`src/rtl/dpram_pkg.sv`:
```
// dpram_pkg: shared constants and helpers for dual_port_ram_param.
//   RDW_READ_FIRST / RDW_WRITE_FIRST : same-address read-during-write policy codes.
//   byte_merge(old, new, be)         : word whose enabled bytes come from new and
//                                      the others from old. Operates on a wide
//                                      container; callers size-cast in and out.
package dpram_pkg;

    localparam int RDW_READ_FIRST  = 0;
    localparam int RDW_WRITE_FIRST = 1;

    // Widest word byte_merge handles; narrower words are zero-extended on entry.
    localparam int MERGE_MAX_W  = 1024;
    localparam int MERGE_MAX_BE = MERGE_MAX_W / 8;

    typedef logic [MERGE_MAX_W-1:0]  merge_word_t;
    typedef logic [MERGE_MAX_BE-1:0] merge_be_t;

    function automatic merge_word_t byte_merge(input merge_word_t old_w,
                                               input merge_word_t new_w,
                                               input merge_be_t   be);
        merge_word_t res;
        res = old_w;
        for (int i = 0; i < MERGE_MAX_BE; i++) begin
            if (be[i]) res[8*i +: 8] = new_w[8*i +: 8];
        end
        return res;
    endfunction

endpackage

```
`src/rtl/dpram_out_stage.sv`:
```
// dpram_out_stage: optional output pipeline register for the RAM read path.
//   clk, rst_n      : clock, asynchronous active-low clear
//   valid_i/valid_o : read-valid strobe in / delayed by one edge
//   data_i/data_o   : read data in / out; out holds when no valid read passes
//   coll_i/coll_o   : collision flag in / delayed by one edge
module dpram_out_stage #(
    parameter int DATA_W = 8
) (
    input  logic              clk,
    input  logic              rst_n,
    input  logic              valid_i,
    input  logic [DATA_W-1:0] data_i,
    input  logic              coll_i,
    output logic              valid_o,
    output logic [DATA_W-1:0] data_o,
    output logic              coll_o
);

    logic              valid_q;
    logic              coll_q;
    logic [DATA_W-1:0] data_q;
    logic [DATA_W-1:0] data_d;

    // Data only moves with a valid read so the output holds between reads.
    assign data_d = valid_i ? data_i : data_q;

    always_ff @(posedge clk or negedge rst_n) begin
        if (!rst_n) begin
            valid_q <= 1'b0;
            coll_q  <= 1'b0;
            data_q  <= '0;
        end else begin
            valid_q <= valid_i;
            coll_q  <= coll_i;
            data_q  <= data_d;
        end
    end

    assign valid_o = valid_q;
    assign data_o  = data_q;
    assign coll_o  = coll_q;

endmodule

```
`src/rtl/dual_port_ram_param.sv`:
```
// dual_port_ram_param: simple dual-port synchronous RAM, one write + one read port.
//   clk, rst_n        : clock, asynchronous active-low reset (memory contents kept)
//   cs                : chip select, gates both ports
//   write_en/addr/data/be : write request with per-byte enables
//   read_en/read_addr : read request
//   read_data         : read result, holds between reads
//   read_valid        : one-cycle strobe qualifying read_data (latency 1 or 2)
//   collision         : with read_valid, read hit the address written that cycle
//   addr_err          : one-cycle pulse one edge after an out-of-range access
module dual_port_ram_param
    import dpram_pkg::*;
#(
    parameter int DATA_W   = 8,
    parameter int ADDR_W   = 8,
    parameter int DEPTH    = 256,
    parameter int BE_W     = DATA_W / 8,
    parameter int RDW_MODE = RDW_READ_FIRST,
    parameter int OUT_REG  = 0
) (
    input  logic              clk,
    input  logic              rst_n,
    input  logic              cs,
    input  logic              write_en,
    input  logic [ADDR_W-1:0] write_addr,
    input  logic [DATA_W-1:0] write_data,
    input  logic [BE_W-1:0]   write_be,
    input  logic              read_en,
    input  logic [ADDR_W-1:0] read_addr,
    output logic [DATA_W-1:0] read_data,
    output logic              read_valid,
    output logic              collision,
    output logic              addr_err
);

    localparam int IDX_W = (DEPTH > 1) ? $clog2(DEPTH) : 1;
    // One extra bit so DEPTH == 2**ADDR_W is representable.
    localparam logic [ADDR_W:0] DEPTH_A = (ADDR_W + 1)'(DEPTH);

    logic [DATA_W-1:0] mem_q [DEPTH];

    logic              wr_acc, rd_acc, wr_ok, rd_ok, rd_hit;
    logic [IDX_W-1:0]  wr_idx, rd_idx;
    logic [DATA_W-1:0] rd_old, rd_merged;

    logic [DATA_W-1:0] rd_data_d, rd_data_q;
    logic              rd_valid_d, rd_valid_q;
    logic              coll_d, coll_q;
    logic              err_d, err_q;

    assign wr_acc = cs && write_en;
    assign rd_acc = cs && read_en;
    assign wr_ok  = {1'b0, write_addr} < DEPTH_A;
    assign rd_ok  = {1'b0, read_addr}  < DEPTH_A;
    assign wr_idx = write_addr[IDX_W-1:0];
    assign rd_idx = read_addr[IDX_W-1:0];

    // A zero byte mask writes nothing, so it cannot collide.
    assign rd_hit = wr_acc && rd_acc && wr_ok && rd_ok &&
                    (write_addr == read_addr) && (write_be != '0);

    // Memory: no reset on the array, but writes are blocked while rst_n is low.
    always_ff @(posedge clk) begin
        if (rst_n && wr_acc && wr_ok) begin
            for (int b = 0; b < BE_W; b++) begin
                if (write_be[b]) mem_q[wr_idx][8*b +: 8] <= write_data[8*b +: 8];
            end
        end
    end

    always_comb begin
        rd_old    = mem_q[rd_idx];
        rd_merged = DATA_W'(byte_merge(merge_word_t'(rd_old),
                                       merge_word_t'(write_data),
                                       merge_be_t'(write_be)));
        rd_data_d = rd_data_q;
        if (rd_acc) begin
            if (!rd_ok)
                rd_data_d = '0;
            else if (RDW_MODE == RDW_WRITE_FIRST && rd_hit)
                rd_data_d = rd_merged;
            else
                rd_data_d = rd_old;
        end
        rd_valid_d = rd_acc;
        coll_d     = rd_hit;
        // Read and write range errors in one cycle fold into a single pulse.
        err_d      = (rd_acc && !rd_ok) || (wr_acc && !wr_ok);
    end

    always_ff @(posedge clk or negedge rst_n) begin
        if (!rst_n) begin
            rd_data_q  <= '0;
            rd_valid_q <= 1'b0;
            coll_q     <= 1'b0;
            err_q      <= 1'b0;
        end else begin
            rd_data_q  <= rd_data_d;
            rd_valid_q <= rd_valid_d;
            coll_q     <= coll_d;
            err_q      <= err_d;
        end
    end

    // addr_err also covers writes, so it is not delayed by the output stage.
    assign addr_err = err_q;

    if (OUT_REG != 0) begin : g_out_reg
        dpram_out_stage #(.DATA_W(DATA_W)) u_out_stage (
            .clk     (clk),
            .rst_n   (rst_n),
            .valid_i (rd_valid_q),
            .data_i  (rd_data_q),
            .coll_i  (coll_q),
            .valid_o (read_valid),
            .data_o  (read_data),
            .coll_o  (collision)
        );
    end else begin : g_no_out_reg
        assign read_valid = rd_valid_q;
        assign read_data  = rd_data_q;
        assign collision  = coll_q;
    end

endmodule

```
`config.mk`:
```
export PLATFORM = ihp-sg13g2
export DESIGN_NAME = dual_port_ram_param
export DESIGN_NICKNAME = d
export VERILOG_FILES = /design/src/rtl/dpram_pkg.sv /design/src/rtl/dpram_out_stage.sv /design/src/rtl/dual_port_ram_param.sv
export SDC_FILE = /design/constraint.sdc
export NUM_CORES = 2
export LEC_CHECK = 0
export ABC_AREA = 1
export ABC_CLOCK_PERIOD_IN_PS = 1200
export BUFFER_PORTS_ARGS = -buffer_cell sg13g2_buf_2
export CAP_MARGIN = 25
export CORE_ASPECT_RATIO = 1.1
export CORE_UTILIZATION = 50
export DETAILED_ROUTE_END_ITERATION = 7
export PLACE_DENSITY = 0.69
export SLEW_MARGIN = 20
export SYNTH_ARGS = -nofsm -noshare
export SYNTH_HDL_FRONTEND = slang
export SYNTH_HIERARCHICAL = 1
export SYNTH_SLANG_ARGS = --single-unit
```
`constraint.sdc`:
```
create_clock -name clk -period 1.2 [get_ports clk]
set_input_delay 0.24 -clock clk [delete_from_list [all_inputs] [get_ports clk]]
set_output_delay 0.24 -clock clk [all_outputs]
set_load 0.005 [all_outputs]
```
==> results.tsv <==
stage	metric	value	unit
flow_run	maxCapViolations	0	
yosys	syn_area	199000	um^2
die	start_util	50.4	%
worst_setup_path	r2r_start	mem_q[60][0]$_DFFE_PP_	
outcome	status	finished with violations	
route	wl_per_cell	26.8	um
yosys	yosysWarnings	3	
worst_setup_path	cp-endpoint	read_data[0]$_DFFE_PN0P_	
layout	stdcell_count	17180	
yosys	yosysSeqAreaShare	50.5	%
timing	fmax	584	MHz
outcome	violations	fanout limit, setup timing	
placed_design	dp_hpwl	354000	um
die	die_h	697	um
placed_design	port_buffers	39	
global_route	grt.overflow.total	0	
yosys	yosys.area.top_type	dfrbpq_1	
yosys	ys_ff_latch	2058	
route	vias	96532	
clocking	htreeDepth	6	
timing	finalCriticalPeriod	1.71	ns
timing	finalHoldViolCount	0	
worst_hold_path	holdCritPathClass	in -> reg	
global_route	grt_max_degree	17	
clocking	clkTransAtPathRegs	0.02	ns
die	die_w	637	um
clocking	root_buffer	buf_16	
yosys	synth_cells	12156	
worst_setup_path	rrSetupSlack	-0.39	ns
worst_hold_path	hp-start	write_data[5]	
timing	fin_ws	-0.513	ns
worst_setup_path	critPathCaptureType	flip-flop	
timing	fin_setup_tns	-9.10	ns
clocking	cts_buffers	339	
placed_design	finalWeightedCongestion	0.486	
route	routed_wl	461000	um
yosys	synth_ff_type	dfrbpq_1	
die	ios	41	
die	fp-row-count	174	
global_route	grt_usage	13.0	%
placed_design	postPlaceCellArea	232000	um^2
worst_setup_path	criticalPathCategory	in -> reg	
placed_design	dp.cells	16822	
yosys	yosysMostFrequentCell	nand2_1	
pwr	power.density	673	nW/um^2
die	coreArea	396000	um^2
layout	n_antenna_cell	0	
yosys	yosys-top-cells-area	dfrbpq_1 51%, nand2_1 12%, o21ai_1 11%	
global_route	grt_antenna_before_repair	1	
timing	drv_fanout	1	
layout	nets	17205	
worst_setup_path	cp_max_fo	8	
die	dieArea	444000	um^2
timing	setup_viol	245	
timing	drv_slew	0	
global_route	grt_pass1_wl	685000	um
yosys	synth.avg_cell_area	16.4	um^2
worst_setup_path	critical_path_required	1.55	ns
worst_setup_path	critPathArrivalTime	2.07	ns
worst_setup_path	cp-startpoint	read_addr[0]	
layout	layout-drive-gt1-share	14.1	%
route	viasPerCell	5.62	
die	tapCellCount	0	
route	dr.pass1.iters	5	
timing	skew	0.0262	ns
pwr	leakage	10.8	uW
worst_setup_path	reg2reg_to	read_data[0]$_DFFE_PN0P_	
pwr	finalPower	167000	uW
timing	grt_setup_unrepaired	yes	
clocking	clk_latency	0.47	ns
timing	worst_pin_slew	0.376	ns
route	drt_iter0_drc	6302	
clocking	clock-sinks	2058	
clocking	clk_path_buf_depth	4	
pwr	peakVddDrop	38.1	mV
yosys	synth_common_cells	3243 x nand2_1, 2310 x o21ai_1, 2058 x dfrbpq_1	
worst_setup_path	cp-start-kind	input pin	
layout	fin_area	249000	um^2
worst_setup_path	rr_worst_depth	11	
timing	min_period_over_period	143	%
yosys	synth_top_area_share	50.5	%
clocking	cts_tree	done	
route	ant_nets	0	
timing	max_slew_margin	85.0	%
yosys	synthDistinctLibCells	35	
route	drcViolationCount	0	
global_route	grt_pass1_vias	94193	
layout	syn_to_final_growth	24.7	%
power by group:
group / switching, uW / internal, uW
Sequential: 239 / 93800
Clock: 21800 / 42000
Combinational: 5930 / 3760
Total: 28000 / 140000
cell type report:
| type | instances | area (um^2) |
|---|---|---|
| tie | 2049 | 14900 |
| sequential | 2058 | 101000 |
| clock buffer | 346 | 15700 |
| multi-input combinational | 8417 | 71700 |
| fill | 20178 | 147000 |
| timing repair buffer | 3922 | 43400 |
| inverter | 388 | 2170 |
logic make-up (layout without fill, tap and decap cells):
logic type | Yosys count | in the layout | synth area share (%)
xor gates and xnor gates | 2 | 2 | 0.0146
DFF | 2058 | 2058 | 50.5
buffers and inverters | 1679 | 4656 | 14.0
and+or+nand+nor | 5752 | 5752 | 23.4
AOI/OAI and AO/OA | 2663 | 2663 | 12.1
other | 2 | 2049 | 0.00728
cells in the final DEF (no fill, tap or decap), types with 8 or more instances in the layout:
| cell | n |
|---|---|
| nor2b_2 | 8 |
| and2_1 | 8 |
| dfrbpq_1 | 2020 |
| nand2_2 | 357 |
| a21oi_2 | 18 |
| dfrbpq_2 | 38 |
| nand2b_1 | 612 |
| tiehi | 2048 |
| buf_8 | 404 |
| buf_2 | 546 |
| nor3_1 | 25 |
| nand2_1 | 3029 |
| buf_16 | 422 |
| nand3b_1 | 83 |
| buf_1 | 2279 |
| nand3_1 | 1430 |
| a21oi_1 | 331 |
| nor2_1 | 181 |
| o21ai_1 | 2310 |
| inv_1 | 379 |
| buf_4 | 612 |
metrics by stage:
step / setup WS (ns) / util, % / hold slack [ns]
2_1_floorplan: -0.129 / - / 0.264
3_3_place_gp: -1.26 / 58.6 / 0.273
3_5_place_dp: -1.43 / 58.6 / 0.278
4_1_cts: -0.368 / 62.8 / 0.0183
5_1_grt: -0.438 / 62.8 / 0.000825
6_report: -0.513 / 62.8 / 0.207
what timing repair did:
| item | in CTS | in global routing |
|---|---|---|
| setup endpoints to repair | 20 | 30 |
| setup buffers | 16 | 6 |
| hold buffers | 5 | 0 |
| pin swaps | 87 | 106 |
| hold endpoints to repair | 11 | 0 |
| resized for setup | 114 | 74 |
worst max-delay path, cell delays in order:
cell	delay, ns
buf_4	0.10
buf_8	0.12
buf_1	0.19
buf_2	0.19
buf_8	0.11
a21oi_1	0.04
o21ai_1	0.05
nand3_1	0.13
nand3_1	0.10
nand3_1	0.09
nand3_1	0.10
nand3_1	0.32
nand2_2	0.09
nand2_2	0.06
nand3_1	0.09
nand2_2	0.05
sequential cells by signal (all words and copies together) (netlist names):
name and cells:
mem_q 2048, read_data 8, collision 1, read_valid 1
per-layer routing:
layer | part of all wire, % | track usage (%) | wire length (um)
Metal4 | 5.8 | 0.798 | 26600
Metal5 | 0.083 | 0 | 383
Metal2 | 51 | 32.0 | 237000
Metal3 | 43 | 20.4 | 197000
how the worst min path moves through the flow:
stage / endpoint / slack, ns / cells past startpoint
floorplan: mem_q[40][5]$_DFFE_PP_ / 0.26 / 2
global placement: mem_q[160][3]$_DFFE_PP_ / 0.27 / 2
detailed placement: mem_q[130][3]$_DFFE_PP_ / 0.28 / 2
CTS: collision$_DFF_PN0_ / 0.02 / 7
global route: mem_q[160][3]$_DFFE_PP_ / 0.0008 / 4
finish: mem_q[114][5]$_DFFE_PP_ / 0.21 / 4
No activity file was read; power rests on OpenSTA's default activity.
